`src/rtl/cache_pmem_arbiter_pkg.sv`:
```
// Shared types and sizing for the I/D cache physical-memory arbiter.
// Optional build macro: ARB_ROUND_ROBIN_EN (see cache_pmem_arbiter.sv).
package cache_pmem_arbiter_pkg;

    localparam int ARB_BEATS  = 4;
    localparam int ARB_BEAT_W = 64;

    // FSM encoding kept as plain constants so older code can compare raw bits
    typedef logic [2:0] arb_state_t;
    localparam arb_state_t ST_IDLE = 3'd0;
    localparam arb_state_t ST_I_RD = 3'd1;
    localparam arb_state_t ST_D_RD = 3'd2;
    localparam arb_state_t ST_D_WR = 3'd3;
    localparam arb_state_t ST_DONE = 3'd4;

    typedef enum logic [1:0] {GNT_NONE, GNT_I, GNT_D} arb_grant_t;

    // Clear the byte-within-line offset bits of an address
    function automatic logic [31:0] line_align(input logic [31:0] a, input int off_w);
        return a & ~((32'd1 << off_w) - 32'd1);
    endfunction

endpackage

```
`src/rtl/cache_pmem_arbiter_if.sv`:
```
// Cache-side and pmem-side bus bundle for cache_pmem_arbiter.
// slave = arbiter view, master = caches + memory view.
interface cache_pmem_arbiter_if
    import cache_pmem_arbiter_pkg::*;
#(
    parameter int BEATS  = ARB_BEATS,
    parameter int BEAT_W = ARB_BEAT_W
);
    localparam int LINE_W = BEATS * BEAT_W;

    logic              i_read;
    logic [31:0]       i_address;
    logic [LINE_W-1:0] i_rdata;
    logic              i_resp;

    logic              d_read;
    logic              d_write;
    logic [31:0]       d_address;
    logic [LINE_W-1:0] d_wdata;
    logic [LINE_W-1:0] d_rdata;
    logic              d_resp;

    logic              pmem_read;
    logic              pmem_write;
    logic [31:0]       pmem_address;
    logic [BEAT_W-1:0] pmem_wdata;
    logic [BEAT_W-1:0] pmem_rdata;
    logic              pmem_resp;

    modport slave (
        input  i_read, i_address, d_read, d_write, d_address, d_wdata,
        input  pmem_rdata, pmem_resp,
        output i_rdata, i_resp, d_rdata, d_resp,
        output pmem_read, pmem_write, pmem_address, pmem_wdata
    );

    modport master (
        output i_read, i_address, d_read, d_write, d_address, d_wdata,
        output pmem_rdata, pmem_resp,
        input  i_rdata, i_resp, d_rdata, d_resp,
        input  pmem_read, pmem_write, pmem_address, pmem_wdata
    );

endinterface

```
`src/rtl/cache_pmem_arbiter_line_beat_buffer.sv`:
```
// One cache line of storage shared by read fills and writebacks:
// beat-indexed fill port, whole-line load port, beat-indexed read mux.
module cache_pmem_arbiter_line_beat_buffer #(
    parameter int BEATS  = 4,
    parameter int BEAT_W = 64
) (
    input  logic                       clk,
    input  logic                       rst,
    input  logic                       beat_we,
    input  logic [$clog2(BEATS)-1:0]   beat_idx,
    input  logic [BEAT_W-1:0]          beat_wdata,
    input  logic                       line_ld,
    input  logic [BEATS*BEAT_W-1:0]    line_wdata,
    output logic [BEATS*BEAT_W-1:0]    line_q,
    output logic [BEAT_W-1:0]          beat_q
);

    logic [BEATS-1:0][BEAT_W-1:0] beats;

    // Whole-line load has priority; otherwise fill the addressed beat
    always_ff @(posedge clk or negedge rst) begin
        if (!rst) begin
            beats <= '0;
        end else if (line_ld) begin
            beats <= line_wdata;
        end else if (beat_we) begin
            beats[beat_idx] <= beat_wdata;
        end
    end

    assign line_q = beats;
    assign beat_q = beats[beat_idx];

endmodule

```
`src/rtl/cache_pmem_arbiter.sv`:
```
// Arbitrates the single burst pmem port between I-cache and D-cache.
// Each grant runs a BEATS-beat burst, then one DONE cycle with resp.
// Build macro ARB_ROUND_ROBIN_EN: when defined, the requester not served
// last gets priority; otherwise D always beats I. D write beats D read.
module cache_pmem_arbiter
    import cache_pmem_arbiter_pkg::*;
#(
    parameter int BEATS  = ARB_BEATS,
    parameter int BEAT_W = ARB_BEAT_W
) (
    input  logic                 clk,
    input  logic                 rst,
    cache_pmem_arbiter_if.slave  bus
);

    localparam int LINE_W = BEATS * BEAT_W;
    localparam int CNT_W  = $clog2(BEATS);
    localparam int OFF_W  = $clog2(LINE_W / 8);
    localparam logic [CNT_W-1:0] LAST = CNT_W'(BEATS - 1);

    arb_state_t        state, nxt_st;
    arb_grant_t        gnt, nxt_gnt;
    logic [CNT_W-1:0]  cnt;
    logic [31:0]       addr, req_addr;
    logic              i_first, grant_fire, line_ld, beat_we;
    logic [LINE_W-1:0] line_q;
    logic [BEAT_W-1:0] beat_q;

`ifdef ARB_ROUND_ROBIN_EN
    arb_grant_t last_gnt;

    // Remember who was served last so the other side goes first next time
    always_ff @(posedge clk or negedge rst) begin
        if (!rst)            last_gnt <= GNT_I;
        else if (grant_fire) last_gnt <= nxt_gnt;
    end

    assign i_first = (last_gnt == GNT_D);
`else
    assign i_first = 1'b0;
`endif

    // Pick the next grant from live requests; only acted on in IDLE
    always_comb begin
        nxt_st   = ST_IDLE;
        nxt_gnt  = GNT_NONE;
        req_addr = bus.d_address;
        if (bus.i_read && (i_first || !(bus.d_read || bus.d_write))) begin
            nxt_st   = ST_I_RD;
            nxt_gnt  = GNT_I;
            req_addr = bus.i_address;
        end else if (bus.d_write) begin
            nxt_st  = ST_D_WR;
            nxt_gnt = GNT_D;
        end else if (bus.d_read) begin
            nxt_st  = ST_D_RD;
            nxt_gnt = GNT_D;
        end
    end

    assign grant_fire = (state == ST_IDLE) && (nxt_gnt != GNT_NONE);
    assign line_ld    = grant_fire && (nxt_st == ST_D_WR);
    assign beat_we    = bus.pmem_read && bus.pmem_resp;

    // FSM, beat counter, latched grant and burst address
    always_ff @(posedge clk or negedge rst) begin
        if (!rst) begin
            state <= ST_IDLE;
            gnt   <= GNT_NONE;
            cnt   <= '0;
            addr  <= '0;
        end else begin
            case (state)
                ST_IDLE: begin
                    if (grant_fire) begin
                        state <= nxt_st;
                        gnt   <= nxt_gnt;
                        addr  <= line_align(req_addr, OFF_W);
                    end
                end
                ST_I_RD, ST_D_RD, ST_D_WR: begin
                    if (bus.pmem_resp) begin
                        if (cnt == LAST) begin
                            cnt   <= '0;
                            state <= ST_DONE;
                        end else begin
                            cnt <= cnt + 1'b1;
                        end
                    end
                end
                ST_DONE: state <= ST_IDLE;
                default: state <= ST_IDLE;
            endcase
        end
    end

    cache_pmem_arbiter_line_beat_buffer #(
        .BEATS  (BEATS),
        .BEAT_W (BEAT_W)
    ) u_buf (
        .clk        (clk),
        .rst        (rst),
        .beat_we    (beat_we),
        .beat_idx   (cnt),
        .beat_wdata (bus.pmem_rdata),
        .line_ld    (line_ld),
        .line_wdata (bus.d_wdata),
        .line_q     (line_q),
        .beat_q     (beat_q)
    );

    assign bus.pmem_read    = (state == ST_I_RD) || (state == ST_D_RD);
    assign bus.pmem_write   = (state == ST_D_WR);
    assign bus.pmem_address = addr;
    assign bus.pmem_wdata   = (state == ST_D_WR) ? beat_q : '0;
    assign bus.i_resp       = (state == ST_DONE) && (gnt == GNT_I);
    assign bus.d_resp       = (state == ST_DONE) && (gnt == GNT_D);
    assign bus.i_rdata      = line_q;
    assign bus.d_rdata      = line_q;

endmodule

```
`src/flat_wrapper.sv`:
```
// flat-port wrapper written by rule: the top's interface ports become plain ports
module cache_pmem_arbiter_flat import cache_pmem_arbiter_pkg::*;
#(
    parameter int BEATS  = ARB_BEATS,
    parameter int BEAT_W = ARB_BEAT_W
)
  (clk, rst, bus_i_read, bus_i_address, bus_d_read, bus_d_write, bus_d_address, bus_d_wdata, bus_pmem_rdata, bus_pmem_resp, bus_i_rdata, bus_i_resp, bus_d_rdata, bus_d_resp, bus_pmem_read, bus_pmem_write, bus_pmem_address, bus_pmem_wdata);
  cache_pmem_arbiter_if #(.BEATS(BEATS), .BEAT_W(BEAT_W)) bus_i ();
  input  logic clk;
  input  logic rst;
  input wire logic [$bits(bus_i.i_read)-1:0] bus_i_read;
  input wire logic [$bits(bus_i.i_address)-1:0] bus_i_address;
  input wire logic [$bits(bus_i.d_read)-1:0] bus_d_read;
  input wire logic [$bits(bus_i.d_write)-1:0] bus_d_write;
  input wire logic [$bits(bus_i.d_address)-1:0] bus_d_address;
  input wire logic [$bits(bus_i.d_wdata)-1:0] bus_d_wdata;
  input wire logic [$bits(bus_i.pmem_rdata)-1:0] bus_pmem_rdata;
  input wire logic [$bits(bus_i.pmem_resp)-1:0] bus_pmem_resp;
  output wire logic [$bits(bus_i.i_rdata)-1:0] bus_i_rdata;
  output wire logic [$bits(bus_i.i_resp)-1:0] bus_i_resp;
  output wire logic [$bits(bus_i.d_rdata)-1:0] bus_d_rdata;
  output wire logic [$bits(bus_i.d_resp)-1:0] bus_d_resp;
  output wire logic [$bits(bus_i.pmem_read)-1:0] bus_pmem_read;
  output wire logic [$bits(bus_i.pmem_write)-1:0] bus_pmem_write;
  output wire logic [$bits(bus_i.pmem_address)-1:0] bus_pmem_address;
  output wire logic [$bits(bus_i.pmem_wdata)-1:0] bus_pmem_wdata;
  assign bus_i.i_read = bus_i_read;
  assign bus_i.i_address = bus_i_address;
  assign bus_i.d_read = bus_d_read;
  assign bus_i.d_write = bus_d_write;
  assign bus_i.d_address = bus_d_address;
  assign bus_i.d_wdata = bus_d_wdata;
  assign bus_i.pmem_rdata = bus_pmem_rdata;
  assign bus_i.pmem_resp = bus_pmem_resp;
  assign bus_i_rdata = bus_i.i_rdata;
  assign bus_i_resp = bus_i.i_resp;
  assign bus_d_rdata = bus_i.d_rdata;
  assign bus_d_resp = bus_i.d_resp;
  assign bus_pmem_read = bus_i.pmem_read;
  assign bus_pmem_write = bus_i.pmem_write;
  assign bus_pmem_address = bus_i.pmem_address;
  assign bus_pmem_wdata = bus_i.pmem_wdata;
  cache_pmem_arbiter #(.BEATS(BEATS), .BEAT_W(BEAT_W)) u_core (.clk(clk), .rst(rst), .bus(bus_i));
endmodule
```
`config.mk`:
```
export PLATFORM = ihp-sg13g2
export DESIGN_NAME = cache_pmem_arbiter_flat
export DESIGN_NICKNAME = d
export VERILOG_FILES = /design/src/rtl/cache_pmem_arbiter_pkg.sv /design/src/rtl/cache_pmem_arbiter_if.sv /design/src/rtl/cache_pmem_arbiter_line_beat_buffer.sv /design/src/rtl/cache_pmem_arbiter.sv /design/src/flat_wrapper.sv
export SDC_FILE = /design/constraint.sdc
export NUM_CORES = 1
export LEC_CHECK = 0
export ABC_AREA = 1
export BUFFER_PORTS_ARGS = -buffer_cell sg13g2_buf_2
export CORE_AREA = 18 18 324 327
export DETAILED_ROUTE_END_ITERATION = 6
export DIE_AREA = 0 0 342 345
export PLACE_DENSITY = 0.72
export RECOVER_POWER = 100
export SLEW_MARGIN = 20
export SYNTH_ARGS = -nofsm -noshare
export SYNTH_HDL_FRONTEND = slang
export SYNTH_SLANG_ARGS = --single-unit
export TNS_END_PERCENT = 5
```
`constraint.sdc`:
```
create_clock -name clk -period 1.2 [get_ports clk]
set_input_delay 0 -clock clk [delete_from_list [all_inputs] [get_ports clk]]
set_output_delay 0 -clock clk [all_outputs]
set_load 0.01 [all_outputs]
```
==> flow_summary.ini, run 1 <==
[global_routing]
grt_usage_pct = 16.2
grt_start_max_net_pins = 9
grt_antenna_before_repair = 0
grt.overflow.total = 0
grt_pass1_wl_um = 214000
grt_pass1_vias = 25158

[logic_synthesis]
yosysTopAreaCell = dfrbpq_1
post-synth-top-area-fraction_pct = 36.9
synth_cell_types = 24
syn_area_per_cell_sq_um = 12.8
synthCells = 3017
yosys-top-cells-area = dfrbpq_1 (37%), nand2_1 (22%), nand3_1 (6.8%), buf_1 (5.2%), nor2_1 (5.0%)
seq_area_frac_synth_pct = 36.9
synth-warning-count = 1
syn_area_sq_mm = 0.0385
ys_seq_elements = 290

[status]
violations = setup timing
status = finished with violations

[worst_setup_path]
worstPathArrival_ns = 1.50
start_kind = flop
setup.worst_path.class = flop to flop
rr_endpoint = u_core.u_buf.line_q[182]$_DFFE_PN0P_
r2r_cells = 9
worst-r2r-setup-slack_ns = -0.13
critPathCaptureType = flop
required_ns = 1.36
crit_fanout = 6
worstReg2RegStart = u_core.cnt[0]$_DFFE_PN0P_

[routing]
wl_per_cell_um = 35.3
drc = 0
detail_route.vias_per_cell = 6.04
ant_nets = 0
num_vias = 26712
firstDrtPassIters = 5
wirelength_um = 156000
drt_iter0_drc = 2420

[min_path]
hold_path_depth = 5
hold_start = bus_d_wdata[27]
min_path_type = input port to flop
worstHoldEndpoint = u_core.u_buf.line_q[27]$_DFFE_PN0P_

[sta]
maxSlewHeadroom_pct = 87.3
finalSetupTns_ns = -13.22
finalSetupViolCount = 244
max_freq_mhz = 749
tightest_slew_ns = 0.317
setup_ws_ns = -0.134
slew_viol_final = 0
fin_skew_ns = 0.0102
finalCritPeriodShare_pct = 111
fanout_violations = 0
rsz0062_at_grt = yes
period_needed_ns = 1.33
hold_violations = 0

[die]
core_area_sq_mm = 0.0936
taps = 0
die_y_um = 345
rows = 81
die_w_um = 342
io_pins = 1002
die_area_sq_mm = 0.118
initial_core_util_pct = 41.1

[pwr]
power.density_mw_per_mm2 = 1160
cellLeakagePower_uw = 2.86
ir_drop_mv = 38.1

[place]
io_buffers = 986
place_area_sq_mm = 0.0475
hpwl_um = 117000
dp_worst_setup_slack_ns = -0.180
gp_congestion = 0.672

[clocking]
cts.clk_slew.worst_paths_ns = 0.03
tritoncts = built
numClockSinks = 290
cts_root_buffer = buf_16
htree_levels = 3
cts_buffers = 46
clk_latency_ns = 0.28
clock_path_buffers = 3

[job]
drv_cap = 0

[finish]
syn2layout_area_growth_pct = 45.0
fin_area_sq_mm = 0.0558
finalNetCount = 4808
n_antenna_cell = 0
layout_commonest_cell = nand2_1
layout-drive-gt1-share_pct = 25.1
layout_common_cells = nand2_1 (1060), buf_1 (746), buf_2 (543), dlygate4sd3_1 (309), nand3_1 (287)
cells by family (layout without fill, tap and decap cells):
| family | after synthesis | in the layout | share of synthesized area (%) |
|---|---|---|---|
| AND/OR/NAND/NOR | 1904 | 1904 | 39.0 |
| buffers and inverters | 594 | 1993 | 18.1 |
| flip-flops | 290 | 290 | 36.9 |
| AO/OA/AOI/OAI | 227 | 227 | 5.95 |
| other | 1 | 5 | 0.0189 |
| XOR/XNOR | 1 | 1 | 0.0377 |
worst max path at each step:
| stage | start | end | slack, ns | cells past startpoint |
|---|---|---|---|---|
| 6_report | u_core.cnt[0]$_DFFE_PN0P_ | u_core.u_buf.line_q[182]$_DFFE_PN0P_ | -0.13 | 9 |
| 2_1_floorplan | u_core.state[1]$_DFFE_PN0P_ | u_core.u_buf.line_q[15]$_DFFE_PN0P_ | 0.09 | 10 |
| 4_1_cts | u_core.cnt[0]$_DFFE_PN0P_ | bus_pmem_wdata[7] | -0.12 | 8 |
| 3_5_place_dp | u_core.state[1]$_DFFE_PN0P_ | u_core.u_buf.line_q[223]$_DFFE_PN0P_ | -0.18 | 10 |
| 5_1_grt | u_core.cnt[0]$_DFFE_PN0P_ | bus_pmem_wdata[47] | -0.23 | 8 |
| 3_3_place_gp | u_core.cnt[0]$_DFFE_PN0P_ | bus_pmem_wdata[40] | -0.08 | 8 |
cell usage after synthesis:
library cell,instances
a21oi_1,65
a22oi_1,129
and2_1,1
buf_1,277
buf_16,27
buf_2,42
buf_4,63
buf_8,78
dfrbpq_1,290
inv_1,105
inv_2,1
inv_8,1
nand2_1,1147
nand2_2,143
nand2b_1,54
nand3_1,287
nor2_1,263
nor2_2,3
nor2b_1,1
nor3_1,3
nor3_2,2
o21ai_1,33
tielo,1
xnor2_1,1
routing by layer:
layer,vias up,routed length (um),GRT usage [%]
Metal5,-,620,0.0664
Metal4,88,14800,2.07
Metal3,1805,70100,26.0
Metal2,12517,70600,38.0
Metal1,12302,-,-
critical path: stages (launching register included):
cell	delay, ns
dfrbpq_2	0.20
buf_2	0.08
nor2_2	0.11
buf_1	0.10
buf_2	0.08
nand3_1	0.16
buf_2	0.20
buf_2	0.15
nand3_1	0.06
nand2_1	0.06
area by class of cell:
cell class                      count  area (sq um)
Clock buffer                       50          2270
Fill cell                        5115         37800
Inverter                          107           610
Multi-Input combinational cell   2132         17800
Sequential cell                   290         14200
Tie cell                            5          36.3
Timing Repair Buffer             1836         20900
per-stage QoR:
| step | utilization [%] | std cells | hold WS [ns] | power, uW |
|---|---|---|---|---|
| final | 59.6 | 4420 | 0.0411 | 64800 |
| after global routing | 59.6 | 4420 | 0.0230 | 67500 |
| after CTS | 59.8 | 4412 | 0.00418 | 64200 |
| after detailed placement | 50.7 | 4037 | 0.223 | 52600 |
| after global placement | 50.7 | 4030 | 0.214 | 52200 |
| after floorplan | - | 3021 | 0.0970 | 39200 |
flip-flops by register name, summed over array words and instances (netlist names):
register,flops
u_core.state,3
u_core.gnt,2
u_core.bus.pmem_address,27
u_core.u_buf.line_q,256
u_core.cnt,2
repair_timing:
item	CTS	global route
endpoints found under the setup margin	250	347
hold buffers	308	1
resized for setup	163	165
setup buffers	18	8
pin swaps	31	25
gates cloned	0	0
hold endpoints to repair	280	1
power by group:
part,switching (uW),total (uW),internal (uW)
logic,17200,31300,14100
registers,4370,24300,19900
clock network,3140,9200,6060
total,24800,64800,40000
No activity file was read; power rests on OpenSTA's default activity.
==> run 2, diff against run 1 <==
--- a/config.mk
+++ b/config.mk
@@ -10,7 +10,7 @@
 export CORE_AREA = 18 18 324 327
 export DETAILED_ROUTE_END_ITERATION = 6
 export DIE_AREA = 0 0 342 345
-export PLACE_DENSITY = 0.72
+export PLACE_DENSITY_LB_ADDON = 0.12
 export RECOVER_POWER = 100
 export SLEW_MARGIN = 20
 export SYNTH_ARGS = -nofsm -noshare
==> run 2 against run 1 <==
  * The run still ends with setup timing unresolved
  * Sequential share of layout area decreased by 0.50 points
  * Routed wire length decreased by 2.8%
  * Via count fell by 5.1%
  * Worst setup slack gained 0.076 ns
  * Non-clock buffer count down 19
  * Cell count decreased by 0.43%
  * Sequential power about the same
  * Flip-flop and latch count is the same
  * Clock power is 0.5% higher
  * Power rose by 1.1%
  * Largest power group unchanged
==> flow_summary.ini, run 2 (same netlist as run 1, synthesis figures left out) <==
[status]
status = finished with violations
violations = setup timing

[routing]
wl_metal3_um = 68900
detail_route.vias_per_cell = 5.76
ant_nets = 0
num_vias = 25353
drt_iter0_drc = 1916
drc = 0
wl_per_cell_um = 34.5
wl_metal4_um = 9350
firstDrtPassIters = 5
top_layer_used = Metal5
wl_metal2_um = 73400
wirelength_um = 152000

[worst_setup_path]
slowest_delay_ns = 0.19
critPathLaunch = u_core.state[1]$_DFFE_PN0P_
start_kind = flop
worstReg2RegStart = u_core.state[1]$_DFFE_PN0P_
setup.worst_path.class = flop to flop
crit_top_cell = buf_8
required_ns = 1.36
cp_top_family = buffers and inverters
critical-path-slowest-cell = dfrbpq_2
worstPathArrival_ns = 1.42
crit_fanout = 8
critPathCaptureType = flop
crit_buf_inv = 6
crit_chain = buf_2 > nor3_2 > nand2_2 > buf_8 > buf_16 > nand2_2 > buf_8 > buf_8 > buf_8 > nand2_1 > nand2_2

[clocking]
htree_levels = 3
cts_root_buffer = buf_16
clk_latency_ns = 0.28
tritoncts = built
cts.clk_slew.worst_paths_ns = 0.03
cts_buffers = 46
clock_path_buffers = 3
numClockSinks = 290

[global_routing]
grt_pass1_vias = 25451
grt_antenna_before_repair = 0
grt_start_max_net_pins = 9
grt_usage_pct = 15.9
grt_pass1_wl_um = 212000
grt.overflow.total = 0

[finish]
fill_cells = 5392
layout_commonest_cell = nand2_1
layout-drive-gt1-share_pct = 27.5
multi_input_area_sq_mm = 0.0181
syn2layout_area_growth_pct = 47.9
register_area_sq_mm = 0.0142
layout_common_cells = nand2_1 (944), buf_1 (727), buf_2 (522), nand2_2 (346), dlygate4sd3_1 (311)
n_antenna_cell = 0
largest_reg_flops = 256
finalNetCount = 4789

[job]
drv_cap = 0

[sta]
finalCritPeriodShare_pct = 105
tightest_slew_ns = 0.308
slew_viol_final = 0
setup_ws_ns = -0.0582
fanout_violations = 0
maxSlewHeadroom_pct = 87.7
rsz0062_at_grt = yes
max_freq_mhz = 795
hold_violations = 0
fin_skew_ns = 0.00865
period_needed_ns = 1.26
finalSetupViolCount = 122

[die]
die_area_sq_mm = 0.118
taps = 0
die_y_um = 345
core_area_sq_mm = 0.0936
io_pins = 1002
rows = 81
die_w_um = 342
initial_core_util_pct = 41.1

[pwr]
ir_drop_mv = 46.9
power.density_mw_per_mm2 = 1150
total_power_uw = 65500
cellLeakagePower_uw = 2.75

[min_path]
hold_start = bus_d_wdata[50]
min_path_type = input port to flop

[place]
dp_worst_setup_slack_ns = -0.214
hpwl_um = 120000
io_buffers = 986
gp_congestion = 0.634
run 2: changes by cell type in the layout (fill, tap and decap cells not counted), sizes merged:
cell and change:
buf -22, dlygate4sd2 +1, dlygate4sd3 +2
run 2: final timing paths:
kind | end | depth (start not counted) | slack [ns]
worst max-delay path | u_core.u_buf.line_q[250]$_DFFE_PN0P_ | 11 | -0.06
worst min-delay path | u_core.u_buf.line_q[50]$_DFFE_PN0P_ | 5 | 0.03
worst max register to register | u_core.u_buf.line_q[250]$_DFFE_PN0P_ | 11 | -0.06
worst min register to register | u_core.bus.pmem_address[28]$_DFFE_PN0P_ | 2 | 0.30
max in group asynchronous | u_core.u_buf.line_q[213]$_DFFE_PN0P_ | 5 | 0.08
min in group asynchronous | u_core.u_buf.line_q[94]$_DFFE_PN0P_ | 2 | 0.30
run 2: where the power goes:
| part | internal, uW | switching [uW] |
|---|---|---|
| registers | 19900 | 4330 |
| logic | 15100 | 16900 |
| clock network | 6060 | 3190 |
| total | 41000 | 24400 |
run 2: layout make-up:
cell class                      instances  area share [%]
Sequential cell                       290            25.0
Inverter                              107            1.10
Tie cell                                5          0.0637
Timing Repair Buffer                 1817            38.0
Clock buffer                           50            3.98
Multi-Input combinational cell       2132            31.9
run 2: per-stage QoR:
step	instances	hold slack [ns]	setup TNS [ns]	area [sq um]	utilization [%]
2_1_floorplan	3021	0.0970	0	38500	-
5_1_grt	4401	0.0141	-28.30	56900	60.8
3_3_place_gp	4001	0.194	-1.31	46800	50.0
3_5_place_dp	4005	0.192	-10.10	46800	50.0
6_report	4401	0.0301	-2.37	56900	60.8
4_1_cts	4391	0.00115	-10.52	55400	59.2
run 2: worst reg2reg max path: cells and delay by family, from the launching register on:
| kind | cells | stage delay, ns |
|---|---|---|
| buf+inv | 6 | 0.57 |
| flops | 1 | 0.19 |
| simple gates | 5 | 0.39 |
run 2: metal layers:
layer,global-route usage [%],vias to the layer above
Metal1,-,12257
Metal2,36.9,12021
Metal3,26.2,1060
Metal4,1.71,15
Metal5,0.0346,-
run 2: repair_timing:
item | 4_1_cts | 5_1_grt
hold buffers | 310 | 1
resized for setup | 177 | 390
pin swaps | 41 | 59
setup buffers | 26 | 12
endpoints found under the hold margin | 282 | 1
endpoints found under the setup margin | 286 | 342
==> run 3, diff against run 2 <==
--- a/config.mk
+++ b/config.mk
@@ -10,7 +10,7 @@
 export CORE_AREA = 18 18 324 327
 export DETAILED_ROUTE_END_ITERATION = 6
 export DIE_AREA = 0 0 342 345
-export PLACE_DENSITY_LB_ADDON = 0.12
+export PLACE_DENSITY_LB_ADDON = 0.15
 export RECOVER_POWER = 100
 export SLEW_MARGIN = 20
 export SYNTH_ARGS = -nofsm -noshare
==> run 3 against run 2 <==
  * The run still ends with setup timing unresolved
  * Design area is 2.7% lower
  * Cell count hardly changed
  * Critical path depth unchanged
  * Clock power barely moved
  * Non-clock buffer count increased by 3
  * Clock skew increased by 0.0019 ns
  * Sequential share of layout area is 0.70 points higher
  * Core utilization is 1.7 points lower
  * Via count decreased by 1.7%
  * Critical endpoint is now u_core.u_buf.line_q[111]$_DFFE_PN0P_
==> flow_summary.ini, run 3 (same netlist as run 1, synthesis figures left out) <==
[worst_setup_path]
start_kind = flop
crit_chain = buf_1 > nor2_2 > buf_1 > nand3_1 > buf_4 > buf_8 > nand2_2 > buf_8 > buf_8 > nand2_1 > nand2_1
worstReg2RegStart = u_core.cnt[1]$_DFFE_PN0P_
setup.worst_path.class = flop to flop
required_ns = 1.36
rr_endpoint = u_core.u_buf.line_q[111]$_DFFE_PN0P_
critPathCaptureType = flop
crit_fanout = 8
critPathLaunch = u_core.cnt[1]$_DFFE_PN0P_
crit_top_cell = buf_8
critPathCapture = u_core.u_buf.line_q[111]$_DFFE_PN0P_
critical-path-slowest-cell = dfrbpq_2
worst-r2r-setup-slack_ns = -0.09
slowest_delay_ns = 0.20
r2r_cells = 11
worstPathArrival_ns = 1.45

[min_path]
hold_start = bus_d_wdata[47]
min_path_type = input port to flop

[sta]
fin_skew_ns = 0.0106
finalSetupViolCount = 392
finalCritPeriodShare_pct = 108
rsz0062_at_grt = yes
finalSetupTns_ns = -17.49
tightest_slew_ns = 0.304
max_freq_mhz = 772
maxSlewHeadroom_pct = 87.9
period_needed_ns = 1.29
fanout_violations = 0
slew_viol_final = 0
setup_ws_ns = -0.0948
hold_violations = 0

[routing]
num_vias = 24934
wl_metal2_um = 71200
drt_iter0_drc = 1712
firstDrtPassIters = 5
wl_metal3_um = 67700
ant_nets = 0
wl_metal4_um = 8030
detail_route.vias_per_cell = 5.66
wirelength_um = 147000
wl_per_cell_um = 33.4
drc = 0

[clocking]
numClockSinks = 290
cts_root_buffer = buf_16
cts.clk_slew.worst_paths_ns = 0.03
cts_buffers = 46
tritoncts = built
htree_levels = 3
clk_latency_ns = 0.28
clock_path_buffers = 3

[finish]
syn2layout_area_growth_pct = 43.9
fill_cells = 5402
multi_input_area_sq_mm = 0.0177
n_antenna_cell = 0
layout_commonest_cell = nand2_1
largest_reg_flops = 256
layout_common_cells = nand2_1 (1056), buf_1 (716), buf_2 (582), dlygate4sd3_1 (311), nand3_1 (287)
finalNetCount = 4792
register_area_sq_mm = 0.0142
layout-drive-gt1-share_pct = 25.0

[die]
die_y_um = 345
taps = 0
die_area_sq_mm = 0.118
io_pins = 1002
die_w_um = 342
core_area_sq_mm = 0.0936
rows = 81
initial_core_util_pct = 41.1

[place]
hpwl_um = 116000
gp_congestion = 0.623
dp_worst_setup_slack_ns = -0.622
io_buffers = 986

[pwr]
ir_drop_mv = 37.4
power.density_mw_per_mm2 = 1150
cellLeakagePower_uw = 2.82
total_power_uw = 63500

[global_routing]
grt_antenna_before_repair = 1
grt_usage_pct = 15.5
grt_pass1_wl_um = 205000
grt_pass1_vias = 24813
grt.overflow.total = 0
grt_start_max_net_pins = 9

[status]
status = finished with violations
violations = setup timing

[job]
drv_cap = 0
run 3: worst min-delay path by stage:
stage                                         endpoint  slack [ns]  cells after the start
5_1_grt            u_core.u_buf.line_q[37]$_DFFE_PN0P_        0.02                      5
4_1_cts            u_core.u_buf.line_q[37]$_DFFE_PN0P_       0.004                      5
3_5_place_dp               u_core.state[2]$_DFFE_PN0P_        0.19                      3
2_1_floorplan  u_core.bus.pmem_address[10]$_DFFE_PN0P_         0.1                      0
6_report           u_core.u_buf.line_q[47]$_DFFE_PN0P_        0.05                      5
3_3_place_gp               u_core.state[2]$_DFFE_PN0P_        0.20                      3
run 3: final cells by class:
class | instances | area share [%]
inverter | 107 | 1.11
tie | 5 | 0.0655
multi-input combinational | 2132 | 31.9
sequential | 290 | 25.7
timing repair buffer | 1820 | 37.1
clock buffer | 50 | 4.10
run 3: power breakdown:
group	switching, uW	internal, uW
clock network	3180	6060
logic	16300	13800
registers	4260	19900
run 3: critical path, delay by kind of cell, from the launching register on:
family                 cells  cell delay (ns)
buffers and inverters      6             0.58
AND/OR/NAND/NOR            5             0.38
flip-flops                 1             0.20
run 3: timing repair:
item,4_1_cts,5_1_grt
setup endpoints to repair,322,347
hold buffers,311,0
endpoints found under the hold margin,288,0
pin swaps,45,17
setup buffers,30,7
resized for setup,306,37
run 3: metal layers:
layer   vias to the layer above  GRT usage, %  share of wire [%]
Metal5                        -             0               0.12
Metal4                       21         0.925                5.5
Metal3                      895          25.7                 46
Metal2                    11765          36.6                 48
Metal1                    12253             -                  -
run 3: per-stage QoR:
stage	cells	utilization (%)	area [sq um]	hold WS (ns)
after global routing	4404	59.1	55400	0.0185
after floorplan	3021	-	38500	0.0970
final	4404	59.1	55400	0.0535
after global placement	4002	49.9	46700	0.195
after detailed placement	4006	49.9	46700	0.191
after CTS	4397	59.8	56000	0.00433
